[config.mk]
export PLATFORM = asap7
export DESIGN_NAME = cache_mem_arbiter_flat
export DESIGN_NICKNAME = d
export VERILOG_FILES = /design/src/rtl/cache_mem_arbiter_pkg.sv /design/src/rtl/cache_mem_arbiter_if.sv /design/src/rtl/cache_mem_arbiter_select.sv /design/src/rtl/cache_mem_arbiter.sv /design/src/flat_wrapper.sv
export SDC_FILE = /design/constraint.sdc
export NUM_CORES = 1
export LEC_CHECK = 0
export ABC_AREA = 1
export BUFFER_PORTS_ARGS = -buffer_cell BUFx2_ASAP7_75t_R
export CORE_AREA = 1.2 1.2 28.8 29
export CORNER = WC
export CTS_CLUSTER_DIAMETER = 30
export DETAILED_ROUTE_END_ITERATION = 16
export DIE_AREA = 0 0 30 30.2
export HOLD_SLACK_MARGIN = 6.0
export PLACE_DENSITY = 0.45
export SLEW_MARGIN = 5
export SYNTH_ARGS = -nofsm -noshare
export SYNTH_HDL_FRONTEND = slang
export SYNTH_SLANG_ARGS = --single-unit
[constraint.sdc]
# times in ps, capacitances in fF
create_clock -name clk -period 430 [get_ports clk]
set_input_delay 21.5 -clock clk [delete_from_list [all_inputs] [get_ports clk]]
set_output_delay 21.5 -clock clk [all_outputs]
set_load 0.5 [all_outputs]
[src/rtl/cache_mem_arbiter_pkg.sv]
// Shared types for the I/D cache to memory arbiter.
// Line/address widths follow the LC-3b cache types; arbiter state encoding lives here.
package cache_mem_arbiter_pkg;

    localparam int ADDR_W           = 16;
    localparam int DATA_W           = 128;
    localparam int SEL_W            = 16;
    localparam int BURST_W          = 4;
    localparam int DEF_MAX_D_BURST  = 4;

    typedef logic [ADDR_W-1:0]  lc3b_word;
    typedef logic [DATA_W-1:0]  lc3b_data;
    typedef logic [SEL_W-1:0]   lc3b_mem_wmask;
    typedef logic [BURST_W-1:0] arb_burst_t;

    typedef enum logic [1:0] {
        ARB_IDLE    = 2'd0,
        ARB_SERVE_I = 2'd1,
        ARB_SERVE_D = 2'd2
    } lc3b_arb_state;

    function automatic arb_burst_t burst_inc(input arb_burst_t cur, input arb_burst_t max);
        return (cur >= max) ? max : cur + 1'b1;
    endfunction

endpackage

[src/rtl/cache_mem_arbiter_if.sv]
// stb/cyc/resp/retry memory bus shared by the I-cache, D-cache and physical memory port.
// The requester side is the master; rdata/resp/retry flow back from the slave.
interface cache_mem_arbiter_if;
    import cache_mem_arbiter_pkg::*;

    lc3b_word      address;
    lc3b_data      wdata;
    logic          write;
    lc3b_mem_wmask byte_enable;
    logic          stb;
    logic          cyc;
    lc3b_data      rdata;
    logic          resp;
    logic          retry;

    modport master (
        output address, wdata, write, byte_enable, stb, cyc,
        input  rdata, resp, retry
    );

    modport slave (
        input  address, wdata, write, byte_enable, stb, cyc,
        output rdata, resp, retry
    );

endinterface

[src/rtl/cache_mem_arbiter_select.sv]
// Combinational grant pick: D wins ties unless the waiting I side has hit the D burst cap.
// Zero latency; no state.
module cache_arb_select
    import cache_mem_arbiter_pkg::*;
#(
    parameter int MAX_D_BURST = DEF_MAX_D_BURST
) (
    input  logic       i_valid_i,
    input  logic       d_valid_i,
    input  arb_burst_t d_burst_i,
    output logic       grant_i_o,
    output logic       grant_d_o
);

    logic i_starved;

    assign i_starved = i_valid_i && (d_burst_i == BURST_W'(MAX_D_BURST));
    assign grant_d_o = d_valid_i && !i_starved;
    assign grant_i_o = i_valid_i && !grant_d_o;

endmodule

[src/rtl/cache_mem_arbiter.sv]
// Merges I-cache and D-cache line traffic onto one memory port, one transaction at a time.
// One IDLE cycle of arbitration per grant; requesters wait (stb/cyc held) until resp or retry.
module cache_mem_arbiter
    import cache_mem_arbiter_pkg::*;
#(
    parameter int MAX_D_BURST = DEF_MAX_D_BURST
) (
    input  logic                 clk,
    input  logic                 rst_n,
    cache_mem_arbiter_if.slave   i_bus,
    cache_mem_arbiter_if.slave   d_bus,
    cache_mem_arbiter_if.master  mem_bus
);

    lc3b_arb_state state_q;
    arb_burst_t    d_burst_q, d_burst_d;
    lc3b_word      mem_address_q;
    lc3b_data      mem_wdata_q;
    logic          mem_write_q;
    lc3b_mem_wmask mem_be_q;

    logic i_valid, d_valid, grant_i, grant_d;
    logic live_i, live_d;

    assign i_valid = i_bus.stb && i_bus.cyc;
    assign d_valid = d_bus.stb && d_bus.cyc;

    cache_arb_select #(.MAX_D_BURST(MAX_D_BURST)) u_select (
        .i_valid_i (i_valid),
        .d_valid_i (d_valid),
        .d_burst_i (d_burst_q),
        .grant_i_o (grant_i),
        .grant_d_o (grant_d)
    );

    // Burst only counts D grants that actually made I wait.
    always_comb begin
        d_burst_d = d_burst_q;
        if (state_q == ARB_IDLE) begin
            if (grant_d)
                d_burst_d = i_valid ? burst_inc(d_burst_q, BURST_W'(MAX_D_BURST)) : '0;
            else if (grant_i)
                d_burst_d = '0;
        end
    end

    always_ff @(posedge clk or negedge rst_n) begin
        if (!rst_n) begin
            state_q       <= ARB_IDLE;
            d_burst_q     <= '0;
            mem_address_q <= '0;
            mem_wdata_q   <= '0;
            mem_write_q   <= 1'b0;
            mem_be_q      <= '0;
        end else begin
            d_burst_q <= d_burst_d;
            case (state_q)
                ARB_IDLE: begin
                    if (grant_d) begin
                        mem_address_q <= d_bus.address;
                        mem_wdata_q   <= d_bus.wdata;
                        mem_write_q   <= d_bus.write;
                        mem_be_q      <= d_bus.byte_enable;
                        state_q       <= ARB_SERVE_D;
                    end else if (grant_i) begin
                        mem_address_q <= i_bus.address;
                        mem_wdata_q   <= '0;
                        mem_write_q   <= 1'b0;
                        mem_be_q      <= '1;
                        state_q       <= ARB_SERVE_I;
                    end
                end
                ARB_SERVE_I: begin
                    if (!i_bus.cyc || mem_bus.resp || mem_bus.retry)
                        state_q <= ARB_IDLE;
                end
                ARB_SERVE_D: begin
                    if (!d_bus.cyc || mem_bus.resp || mem_bus.retry)
                        state_q <= ARB_IDLE;
                end
                default: state_q <= ARB_IDLE;
            endcase
        end
    end

    // A granted requester dropping cyc kills the bus and swallows any completion that cycle.
    assign live_i = (state_q == ARB_SERVE_I) && i_bus.cyc;
    assign live_d = (state_q == ARB_SERVE_D) && d_bus.cyc;

    assign mem_bus.address     = mem_address_q;
    assign mem_bus.wdata       = mem_wdata_q;
    assign mem_bus.write       = mem_write_q;
    assign mem_bus.byte_enable = mem_be_q;
    assign mem_bus.stb         = live_i || live_d;
    assign mem_bus.cyc         = live_i || live_d;

    assign i_bus.rdata = mem_bus.rdata;
    assign i_bus.resp  = live_i && mem_bus.resp;
    assign i_bus.retry = live_i && mem_bus.retry;
    assign d_bus.rdata = mem_bus.rdata;
    assign d_bus.resp  = live_d && mem_bus.resp;
    assign d_bus.retry = live_d && mem_bus.retry;

    logic unused_i_side;
    assign unused_i_side = ^{i_bus.wdata, i_bus.write, i_bus.byte_enable};

endmodule

[src/flat_wrapper.sv]
// flat-port wrapper written by rule: the top's interface ports become plain ports
module cache_mem_arbiter_flat import cache_mem_arbiter_pkg::*;
#(
    parameter int MAX_D_BURST = DEF_MAX_D_BURST
)
  (clk, rst_n, i_bus_address, i_bus_wdata, i_bus_write, i_bus_byte_enable, i_bus_stb, i_bus_cyc, i_bus_rdata, i_bus_resp, i_bus_retry, d_bus_address, d_bus_wdata, d_bus_write, d_bus_byte_enable, d_bus_stb, d_bus_cyc, d_bus_rdata, d_bus_resp, d_bus_retry, mem_bus_address, mem_bus_wdata, mem_bus_write, mem_bus_byte_enable, mem_bus_stb, mem_bus_cyc, mem_bus_rdata, mem_bus_resp, mem_bus_retry);
  cache_mem_arbiter_if i_bus_i ();
  cache_mem_arbiter_if d_bus_i ();
  cache_mem_arbiter_if mem_bus_i ();
  input  logic clk;
  input  logic rst_n;
  input wire logic [$bits(i_bus_i.address)-1:0] i_bus_address;
  input wire logic [$bits(i_bus_i.wdata)-1:0] i_bus_wdata;
  input wire logic [$bits(i_bus_i.write)-1:0] i_bus_write;
  input wire logic [$bits(i_bus_i.byte_enable)-1:0] i_bus_byte_enable;
  input wire logic [$bits(i_bus_i.stb)-1:0] i_bus_stb;
  input wire logic [$bits(i_bus_i.cyc)-1:0] i_bus_cyc;
  output wire logic [$bits(i_bus_i.rdata)-1:0] i_bus_rdata;
  output wire logic [$bits(i_bus_i.resp)-1:0] i_bus_resp;
  output wire logic [$bits(i_bus_i.retry)-1:0] i_bus_retry;
  input wire logic [$bits(d_bus_i.address)-1:0] d_bus_address;
  input wire logic [$bits(d_bus_i.wdata)-1:0] d_bus_wdata;
  input wire logic [$bits(d_bus_i.write)-1:0] d_bus_write;
  input wire logic [$bits(d_bus_i.byte_enable)-1:0] d_bus_byte_enable;
  input wire logic [$bits(d_bus_i.stb)-1:0] d_bus_stb;
  input wire logic [$bits(d_bus_i.cyc)-1:0] d_bus_cyc;
  output wire logic [$bits(d_bus_i.rdata)-1:0] d_bus_rdata;
  output wire logic [$bits(d_bus_i.resp)-1:0] d_bus_resp;
  output wire logic [$bits(d_bus_i.retry)-1:0] d_bus_retry;
  output wire logic [$bits(mem_bus_i.address)-1:0] mem_bus_address;
  output wire logic [$bits(mem_bus_i.wdata)-1:0] mem_bus_wdata;
  output wire logic [$bits(mem_bus_i.write)-1:0] mem_bus_write;
  output wire logic [$bits(mem_bus_i.byte_enable)-1:0] mem_bus_byte_enable;
  output wire logic [$bits(mem_bus_i.stb)-1:0] mem_bus_stb;
  output wire logic [$bits(mem_bus_i.cyc)-1:0] mem_bus_cyc;
  input wire logic [$bits(mem_bus_i.rdata)-1:0] mem_bus_rdata;
  input wire logic [$bits(mem_bus_i.resp)-1:0] mem_bus_resp;
  input wire logic [$bits(mem_bus_i.retry)-1:0] mem_bus_retry;
  assign i_bus_i.address = i_bus_address;
  assign i_bus_i.wdata = i_bus_wdata;
  assign i_bus_i.write = i_bus_write;
  assign i_bus_i.byte_enable = i_bus_byte_enable;
  assign i_bus_i.stb = i_bus_stb;
  assign i_bus_i.cyc = i_bus_cyc;
  assign i_bus_rdata = i_bus_i.rdata;
  assign i_bus_resp = i_bus_i.resp;
  assign i_bus_retry = i_bus_i.retry;
  assign d_bus_i.address = d_bus_address;
  assign d_bus_i.wdata = d_bus_wdata;
  assign d_bus_i.write = d_bus_write;
  assign d_bus_i.byte_enable = d_bus_byte_enable;
  assign d_bus_i.stb = d_bus_stb;
  assign d_bus_i.cyc = d_bus_cyc;
  assign d_bus_rdata = d_bus_i.rdata;
  assign d_bus_resp = d_bus_i.resp;
  assign d_bus_retry = d_bus_i.retry;
  assign mem_bus_address = mem_bus_i.address;
  assign mem_bus_wdata = mem_bus_i.wdata;
  assign mem_bus_write = mem_bus_i.write;
  assign mem_bus_byte_enable = mem_bus_i.byte_enable;
  assign mem_bus_stb = mem_bus_i.stb;
  assign mem_bus_cyc = mem_bus_i.cyc;
  assign mem_bus_i.rdata = mem_bus_rdata;
  assign mem_bus_i.resp = mem_bus_resp;
  assign mem_bus_i.retry = mem_bus_retry;
  cache_mem_arbiter #(.MAX_D_BURST(MAX_D_BURST)) u_core (.clk(clk), .rst_n(rst_n), .i_bus(i_bus_i), .d_bus(d_bus_i), .mem_bus(mem_bus_i));
endmodule
==> results of run 1 <==
per-stage QoR:
| step | utilization (%) | area (um^2) |
|---|---|---|
| 3_3_place_gp | 21.2 | 161 |
| 4_1_cts | 25.3 | 192 |
| 2_1_floorplan | - | 148 |
| 5_1_grt | 27.9 | 212 |
| 3_5_place_dp | 21.2 | 161 |
| 6_report | 27.9 | 212 |
critical path: stages, from the launching register on:
cell         delay [ps]
DFFASRHQNx1          89
BUFx2                39
NAND2x2              15
AOI21x1              33
BUFx10               48
BUFx12f              49
NAND2x1              24
OAI22x1              24
BUFx2                35
layer usage:
layer	vias to the layer above	GRT usage [%]	routed length [um]
M1	4603	-	-
M2	6445	11.8	1610
M3	719	9.20	1860
M4	447	5.17	778
M5	135	2.78	322
M6	14	1.75	143
M7	-	0.0619	7
state kept, by name (all words and copies together), names as in the netlist:
name / count
u_core.d_burst_q: 3
u_core.mem_bus.address: 16
u_core.mem_bus.byte_enable: 16
u_core.mem_bus.wdata: 128
u_core.mem_bus.write: 1
u_core.state_q: 2
timing repair:
action | in CTS | in global routing
setup buffers | 3 | 1
endpoints found under the hold margin | 226 | 111
pin swaps | 1 | 2
endpoints found under the setup margin | 4 | 50
hold buffers | 321 | 257
cell usage in the layout, fill, tap and decap left out, types with 2 or more instances in the layout:
master and count:
BUFx6f 10, BUFx8 4, INVx1 168, INVx4 2
NOR2x1 26, NAND2x1 158, BUFx10 9, OAI21x1 56
DFFASRHQNx1 166, AOI21x1 3, OAI22x1 129, BUFx3 10
BUFx4f 3, INVx3 3, INVx6 2, BUFx2 945
BUFx16f 16, TIEHIx1 166, BUFx5 3, AO21x1 36
NAND2x2 3, INVx2 2
where the power goes:
part	internal [mW]	switching [mW]	total, mW
clock	0.256	0.163	0.420
combinational	0.347	0.347	0.696
sequential	0.460	0.0826	0.543
total	1.06	0.593	1.66
cell families after synthesis:
group | count (synthesis) | share of synthesized area [%]
buffers and inverters | 484 | 22.9
AO/OA/AOI/OAI | 224 | 20.4
AND/OR/NAND/NOR | 190 | 12.0
flip-flops | 166 | 44.6
other | 1 | 0.0310
worst paths after layout:
kind / end / cells after the start
max: u_core.mem_bus.wdata[19]$_DFFE_PN0P_ / 8
min: u_core.mem_bus.wdata[4]$_DFFE_PN0P_ / 6
max reg2reg: u_core.mem_bus.wdata[19]$_DFFE_PN0P_ / 8
min reg2reg: u_core.mem_bus.wdata[7]$_DFFE_PN0P_ / 1
max in group asynchronous: u_core.mem_bus.wdata[92]$_DFFE_PN0P_ / 5
min in group asynchronous: u_core.mem_bus.wdata[102]$_DFFE_PN0P_ / 5
layout make-up:
| type | count | area, um^2 |
|---|---|---|
| fill | 3400 | 547 |
| clock inverter | 8 | 0.729 |
| clock buffer | 24 | 6.44 |
| sequential | 166 | 62.9 |
| timing repair buffer | 977 | 73.4 |
| multi-input combinational | 414 | 45.9 |
| tie | 166 | 7.26 |
| tap | 256 | 7.46 |
| inverter | 170 | 7.46 |
Yosys cell counts (all sizes together):
cell type / number
AO21: 36
TIEHI: 1
NAND3: 2
OAI22: 129
INV: 170
BUF: 314
DFFASRHQN: 166
AND2: 1
NOR2: 26
OAI21: 56
NAND2: 161
AOI21: 3
==> reports/qor.txt, run 1 <==
outcome: complete, no violations
Final WS setup: 10.5 ps
crit path launch type: flop
# clock sinks: 166
pre-CTS setup slack: 35.8 ps
CTS Root Cell: BUFx8
critical path type: flop to flop
vias per cell: 5.67
Yosys reg bits: 166
Rel. slew slack: 53.9%
Yosys top cell area share: 44.6%
Remaining DRCs: 0
WP data arrival: 502 ps
Clock H-tree levels: 4
reg2reg setup slack: 11 ps
Die Area: 906 um^2
fmax: 2.38 GHz
Iteration-0 DRC Markers: 190
register area share after synthesis: 44.6%
CP Capture Type: flop
Final Setup Violations: 0
Max-cap violations: 0
Die Y: 30.2 um
Post-Syn Instances: 1065
measured slew at the worst slew-check pin: 147 ps
RR Startpoint: u_core.state_q[0]$_DFFE_PN0P_
TritonCTS clock tree: done
share of layout cells above drive strength 1: 52.8%
fin nets: 2370
CP max FO: 25
Non-Filler Instances: 2181
worst clock skew: 8.38 ps
vias in the first global route: 10800
Min Hold Slack: 10.7 ps
crit path from: u_core.state_q[0]$_DFFE_PN0P_
Std-Cell Rows: 102
final hold vios: 0
YS warnings: 1
WL final: 4730 um
Final Cycle Share: 97.5%
Tot Pwr: 1.66 mW
grt ovf: 0
Clock Pin Slew Worst Setup and Hold Paths: 20 ps
total CTS buffers: 17
RePlAce Congestion: 0.533
largest net degree at the start of global routing: 61
first-pass GRT wire length: 6580 um
dpl cells: 1567
Area growth syn-to-layout: 50.0%
synth top area cells: DFFASRHQNx1, BUFx2, OAI22x1
worst skew pair latency: 118 ps
final setup TNS: 0 ps
unrepaired setup endpoints after global routing: true
Core ar.: 758 um^2
Leak: 2270 nW
area leader, netlist: DFFASRHQNx1
Post-DP HPWL: 3480 um
vias: 12400
Port-buffer cells: 351
power per cell area: 7840 mW/mm^2
initial core utilization: 18.6%
Final Max Slew Viols: 0
peak supply drop: 2.92 mV
Synth cell types: 19
total global-route track usage: 5.97%
worst hold path class: primary input to flop
chip width: 30 um
Antenna Nets Post-Route: 0
Worst Path Required: 513 ps
DR WL/cell: 2.17 um
synthesized area: 141 um^2
antenna cells: 0
CTS max path bufs: 2
hold_sp: d_bus_wdata[4]
num ports: 881
minimum clock period: 419 ps
DRT Pass-1 Iters: 4
mean post-synth cell area: 0.132 um^2
(Power assumes the default switching activity.)
==> run 2, diff against run 1 <==
--- a/config.mk
+++ b/config.mk
@@ -7,14 +7,16 @@
 export LEC_CHECK = 0
 export ABC_AREA = 1
 export BUFFER_PORTS_ARGS = -buffer_cell BUFx2_ASAP7_75t_R
-export CORE_AREA = 1.2 1.2 28.8 29
+export CORE_AREA = 1.2 1.2 29 29.2
 export CORNER = WC
 export CTS_CLUSTER_DIAMETER = 30
 export DETAILED_ROUTE_END_ITERATION = 16
-export DIE_AREA = 0 0 30 30.2
+export DIE_AREA = 0 0 30.2 30.4
 export HOLD_SLACK_MARGIN = 6.0
-export PLACE_DENSITY = 0.45
+export PLACE_DENSITY = 0.43
 export SLEW_MARGIN = 5
 export SYNTH_ARGS = -nofsm -noshare
 export SYNTH_HDL_FRONTEND = slang
+export SYNTH_HIERARCHICAL = 1
+export SYNTH_MINIMUM_KEEP_SIZE = 0
 export SYNTH_SLANG_ARGS = --single-unit
==> run 2 against run 1 <==
Synthesized cell count is 5.2% lower. Critical path type unchanged. Sequential power is 29% lower. Synthesized area is 10% lower. Highest routed layer unchanged. First-iteration DRC count is 2.1% lower. Clock skew is 1.9 ps higher. Largest cell class unchanged. Count of clock-buffer cells in the layout is 1 lower. The flow now finishes with violations (negative setup slack). Worst setup slack worse by 12 ps.
==> reports/qor.txt, run 2 <==
worst skew pair latency: 119 ps
measured slew at the worst slew-check pin: 135 ps
Yosys reg bits: 166
TritonCTS clock tree: done
design area: 193 um^2
chip width: 30.2 um
Yosys top cell area share: 49.7%
critical path type: flop to flop
pre-CTS setup slack: -23.3 ps
CTS max path bufs: 2
DRT Pass-1 Iters: 4
WL final: 4460 um
clock share of power: 35.1%
commonest cells after routing, fill and taps aside: BUFx2, INVx1, DFFASRHQNx1, TIEHIx1, AO21x1
outcome: finished with violations
total global-route track usage: 5.46%
synthesized area: 127 um^2
vias in the first global route: 10100
vias: 11100
WP data arrival: 515 ps
Clock Pin Slew Worst Setup and Hold Paths: 20 ps
# clock sinks: 166
Antenna Nets Post-Route: 0
total CTS buffers: 17
top cells by count, synth: BUFx2, INVx1, DFFASRHQNx1
Final WS setup: -1.27 ps
top-count cell post-synth: BUFx2
wl on M2: 1660 um
Worst Path Required: 513 ps
unrepaired setup endpoints after global routing: true
CTS Root Cell: BUFx8
DR WL/cell: 2.20 um
fin nets: 2215
Seq pwr share: 34.2%
fmax: 2.32 GHz
failing checks: negative setup slack
Area growth syn-to-layout: 52.6%
Worst path slowest cell: DFFASRHQNx1
most common cell after layout, fill and taps aside: BUFx2
final setup TNS: -2.86 ps
dpl cells: 1535
switching pwr: 0.333 mW
Die Y: 30.4 um
initial core utilization: 16.4%
largest net degree at the start of global routing: 60
M3 WL post-DR: 1660 um
area leader, netlist: DFFASRHQNx1
peak supply drop: 2.99 mV
DR top layer: M7
first-pass GRT wire length: 6090 um
synth top area cells: DFFASRHQNx1, BUFx2, AO21x1
Port-buffer cells: 351
Non-Filler Instances: 2028
Max-cap violations: 0
CP max FO: 17
YS warnings: 34
Die Area: 918 um^2
Switching Fraction: 29.4%
Comb power frac: 30.7%
worst clock skew: 10.3 ps
asr flop ratio synth: 100%
Core ar.: 772 um^2
RePlAce Congestion: 0.537
vias per cell: 5.47
Final Cycle Share: 100%
Min Hold Slack: 7.33 ps
register area share after synthesis: 49.7%
Synth cell types: 24
num ports: 881
Leak: 2160 nW
antenna cells: 0
Pint: 0.798 mW
critical-path cell list: INVx2 -> NOR2x1 -> NAND2x1 -> AND2x4 -> INVx6 -> NOR2x2 -> BUFx6f -> BUFx12f -> AND2x2 -> AO21x1
grt ovf: 0
Final Setup Violations: 5
Rel. slew slack: 57.8%
max incr delay on CP: 100 ps
share of layout cells above drive strength 1: 60.3%
top_reg_cell synth: DFFASRHQNx1
final hold vios: 0
fillers: 3334
crit path launch type: flop
Final Max Slew Viols: 0
Iteration-0 DRC Markers: 186
Std-Cell Rows: 103
Remaining DRCs: 0
dpl cell area: 150 um^2
Clock H-tree levels: 4
delay-heaviest family, CP: simple AND/OR/NAND/NOR gates
mean post-synth cell area: 0.125 um^2
worst hold path class: primary input to flop
Post-Syn Instances: 1010
power per cell area: 5860 mW/mm^2
CP bufs+invs: 4
CP Capture Type: flop
minimum clock period: 431 ps
max reg flops: 128
M4 Wirelength: 766 um
Post-DP HPWL: 3260 um
run 2: cell types whose count changed after synthesis, moves of 11 or more:
cell / change
OAI22x1: -129
BUFx6f: -11
AND2x2: +146
OAI21x1: -54
NAND2x1: -146
AO21x1: +123
OA22x2: +16
run 2: through the flow:
stage	utilization, %	total power [mW]
6_report	25.1	1.13
5_1_grt	25.1	1.19
4_1_cts	23.3	1.12
3_5_place_dp	19.4	0.674
3_3_place_gp	19.4	0.674
2_1_floorplan	-	0.572
run 2: area by class of cell:
cell class / instances / area [um^2] / share of cell area (%)
inverter: 175 / 7.98 / 4.12
timing repair buffer: 855 / 66.2 / 34.2
timing repair inverter: 2 / 0.175 / 0.0904
tap: 258 / 7.52 / 3.89
clock inverter: 9 / 0.860 / 0.445
sequential: 166 / 62.9 / 32.5
multi-input combinational: 373 / 34.5 / 17.8
tie: 167 / 7.30 / 3.78
clock buffer: 23 / 5.95 / 3.08
run 2: final timing paths:
kind | end | slack (ps) | from | cells after the start
worst max-delay path | u_core/mem_bus.wdata[74]$_DFFE_PN0P_ | -1 | u_core/d_burst_q[0]$_DFFE_PN0P_ | 10
worst min-delay path | u_core/state_q[1]$_DFFE_PN0P_ | 7 | mem_bus_resp | 7
worst max register to register | u_core/mem_bus.wdata[74]$_DFFE_PN0P_ | -1 | u_core/d_burst_q[0]$_DFFE_PN0P_ | 10
worst min register to register | u_core/mem_bus.wdata[70]$_DFFE_PN0P_ | 102 | u_core/mem_bus.wdata[70]$_DFFE_PN0P_ | 2
max in group asynchronous | u_core/mem_bus.wdata[18]$_DFFE_PN0P_ | 337 | rst_n | 5
min in group asynchronous | u_core/mem_bus.wdata[67]$_DFFE_PN0P_ | 19 | rst_n | 5
run 2: routing by layer:
metal	GRT usage (%)	up-vias
M3	8.51	699
M5	1.89	144
M4	4.98	417
M6	1.48	10
M1	-	4103
M7	0	-
M2	11.2	5729
run 2: cells by family (layout without fill, tap and decap cells):
kind of cell,after synthesis,after routing,synth area share (%)
AO/OA/AOI/OAI,185,185,13.7
other,2,167,0.0690
buffers and inverters,469,1064,23.3
flip-flops,166,166,49.7
AND/OR/NAND/NOR,188,188,13.3
run 2: tightest hold or removal path: stages:
cell,delay (ps)
BUFx2,20
INVx1,18
NAND2x1,21
BUFx2,26
AOI21x1,13
NAND2x1,15
NAND2x1,13
run 2: timing repair:
| item | CTS | global route |
|---|---|---|
| gates cloned | 0 | 5 |
| setup buffers | 1 | 3 |
| hold buffers | 314 | 138 |
| hold endpoints to repair | 225 | 112 |
| pin swaps | 2 | 4 |
| setup endpoints to repair | 121 | 167 |
run 2: power groups by stage:
| stage | Sequential, mW | Combinational, mW | Clock [mW] |
|---|---|---|---|
| floorplan | 0.391 | 0.182 | 0 |
| global placement | 0.393 | 0.281 | 0 |
| detailed placement | 0.393 | 0.281 | 0 |
| CTS | 0.388 | 0.322 | 0.410 |
| global route | 0.391 | 0.372 | 0.422 |
| finish | 0.388 | 0.348 | 0.398 |
==> run 3, diff against run 2 <==
--- a/config.mk
+++ b/config.mk
@@ -13,7 +13,6 @@
 export DETAILED_ROUTE_END_ITERATION = 16
 export DIE_AREA = 0 0 30.2 30.4
 export HOLD_SLACK_MARGIN = 6.0
-export PLACE_DENSITY = 0.43
 export SLEW_MARGIN = 5
 export SYNTH_ARGS = -nofsm -noshare
 export SYNTH_HDL_FRONTEND = slang
==> run 3 against run 2 <==
Non-clock buffer count is 33 higher. Critical path depth unchanged. The run still ends with negative setup slack unresolved. Highest routed layer unchanged. Combinational power about the same. Worst setup slack worse by 4.6 ps. Routed wire length grew 4.6%.
==> reports/qor.txt, run 3 (synthesis results as in run 2) <==
outcome: finished with violations
failing checks: negative setup slack
FF-to-FF End: u_core/mem_bus.wdata[77]$_DFFE_PN0P_
TritonCTS clock tree: done
CP Capture Type: flop
vias in the first global route: 10300
Rel. slew slack: 26.3%
grt ovf: 0
worst skew pair latency: 118 ps
antenna cells: 0
initial core utilization: 16.4%
measured slew at the worst slew-check pin: 236 ps
R2R cell count: 10
worst clock skew: 10.0 ps
Post-Route Utilization: 25.3%
worst hold path class: primary input to flop
Worst Path Required: 516 ps
Remaining DRCs: 0
total CTS buffers: 17
Leak: 2180 nW
num ports: 881
Area growth syn-to-layout: 54.3%
reg2reg setup slack: -6 ps
max incr delay on CP: 99 ps
crit path from: u_core/d_burst_q[0]$_DFFE_PN0P_
vias: 11400
chip width: 30.2 um
total global-route track usage: 5.66%
Max-cap violations: 0
Die Y: 30.4 um
RR Startpoint: u_core/d_burst_q[0]$_DFFE_PN0P_
power per cell area: 5840 mW/mm^2
Final Cycle Share: 101%
max reg flops: 128
Final Max Slew Viols: 0
Final WS setup: -5.84 ps
Min Hold Slack: 9.21 ps
crit path launch type: flop
WP data arrival: 522 ps
CP max FO: 20
Critical Path Sink: u_core/mem_bus.wdata[77]$_DFFE_PN0P_
first-pass GRT wire length: 6160 um
share of layout cells above drive strength 1: 61.1%
vias per cell: 5.55
Clock Pin Slew Worst Setup and Hold Paths: 21 ps
most common cell after layout, fill and taps aside: BUFx2
CTS Root Cell: BUFx8
Worst path slowest cell: DFFASRHQNx1
fin nets: 2247
Port-buffer cells: 351
WL final: 4660 um
peak supply drop: 3.17 mV
Clock H-tree levels: 4
unrepaired setup endpoints after global routing: true
commonest cells after routing, fill and taps aside: BUFx2, INVx1, DFFASRHQNx1, TIEHIx1, AO21x1
DR WL/cell: 2.26 um
Post-DP HPWL: 3360 um
final hold vios: 0
CTS max path bufs: 2
Final Setup Violations: 5
largest net degree at the start of global routing: 80
Core ar.: 772 um^2
DRT Pass-1 Iters: 4
Die Area: 918 um^2
critical-path cell list: INVx2 -> NOR2x1 -> NAND2x1 -> AND2x4 -> INVx6 -> NOR2x2 -> BUFx6f -> BUFx12f -> AND2x2 -> AO21x1
M3 WL post-DR: 1810 um
critical path type: flop to flop
# clock sinks: 166
minimum clock period: 436 ps
Antenna Nets Post-Route: 0
fmax: 2.29 GHz
Iteration-0 DRC Markers: 210
wl on M2: 1420 um
Std-Cell Rows: 103
RePlAce Congestion: 0.542
M4 Wirelength: 912 um
==> run 3: repair_timing <==
| item | in CTS | in global routing |
|---|---|---|
| pin swaps | 2 | 14 |
| hold buffers | 314 | 176 |
| gates cloned | 1 | 0 |
| endpoints found under the hold margin | 245 | 146 |
| endpoints found under the setup margin | 117 | 159 |
| setup buffers | 1 | 2 |
==> run 3: routing by layer <==
metal / GRT usage, % / share of wire, % / vias up
M1: - / - / 4166
M3: 9.04 / 39 / 896
M7: 0.187 / 0.39 / -
M2: 9.88 / 30 / 5781
M6: 2.01 / 3.5 / 20
M4: 5.60 / 20 / 428
M5: 2.70 / 7.3 / 144
==> run 3: stage by stage <==
step | power (mW) | std cells | setup slack, ps | TNS (ps) | area [um^2]
4_1_cts | 1.12 | 1881 | -1.25 | -5.22 | 181
3_5_place_dp | 0.673 | 1534 | -14.5 | -419 | 150
2_1_floorplan | 0.572 | 1175 | -17.6 | -1553 | 136
6_report | 1.14 | 2059 | -5.84 | -10.8 | 196
3_3_place_gp | 0.671 | 1534 | -9.20 | -122 | 150
5_1_grt | 1.19 | 2059 | -17.0 | -834 | 196
==> run 3: worst max-delay path, delay by kind of cell (launching register included) <==
kind,cells,cell delay (ps)
simple gates,5,146
flops,1,99
buf+inv,4,116
compound gates,1,26
==> run 3: worst min-delay path by stage <==
stage                                                  to  cells after the start  slack, ps               start
CTS                 u_core/mem_bus.address[4]$_DFFE_PN0P_                      3        -35    i_bus_address[4]
global route         u_core/mem_bus.wdata[19]$_DFFE_PN0P_                      5          6     d_bus_wdata[19]
detailed placement                       d_bus_rdata[105]                      0         43  mem_bus_rdata[105]
finish                      u_core/state_q[0]$_DFFE_PN0P_                      7          9       mem_bus_retry
global placement                         d_bus_rdata[105]                      0         43  mem_bus_rdata[105]
floorplan                 u_core/d_burst_q[0]$_DFFE_PN0P_                      0         -7               rst_n
==> run 3: cell type report <==
type / count / area, um^2
Fill cell: 3029 / 576
Timing Repair Buffer: 888 / 68.1
Sequential cell: 166 / 62.9
Multi-Input combinational cell: 373 / 34.6
Inverter: 175 / 7.96
Tap cell: 258 / 7.52
Tie cell: 167 / 7.30
Clock buffer: 19 / 5.69
Clock inverter: 12 / 1.37
Timing Repair inverter: 1 / 0.102
==> run 3: report_power, final <==
part,internal (mW),switching [mW],total (mW)
Combinational,0.195,0.154,0.351
Clock,0.236,0.167,0.403
Sequential,0.366,0.0222,0.388
Total,0.797,0.343,1.14
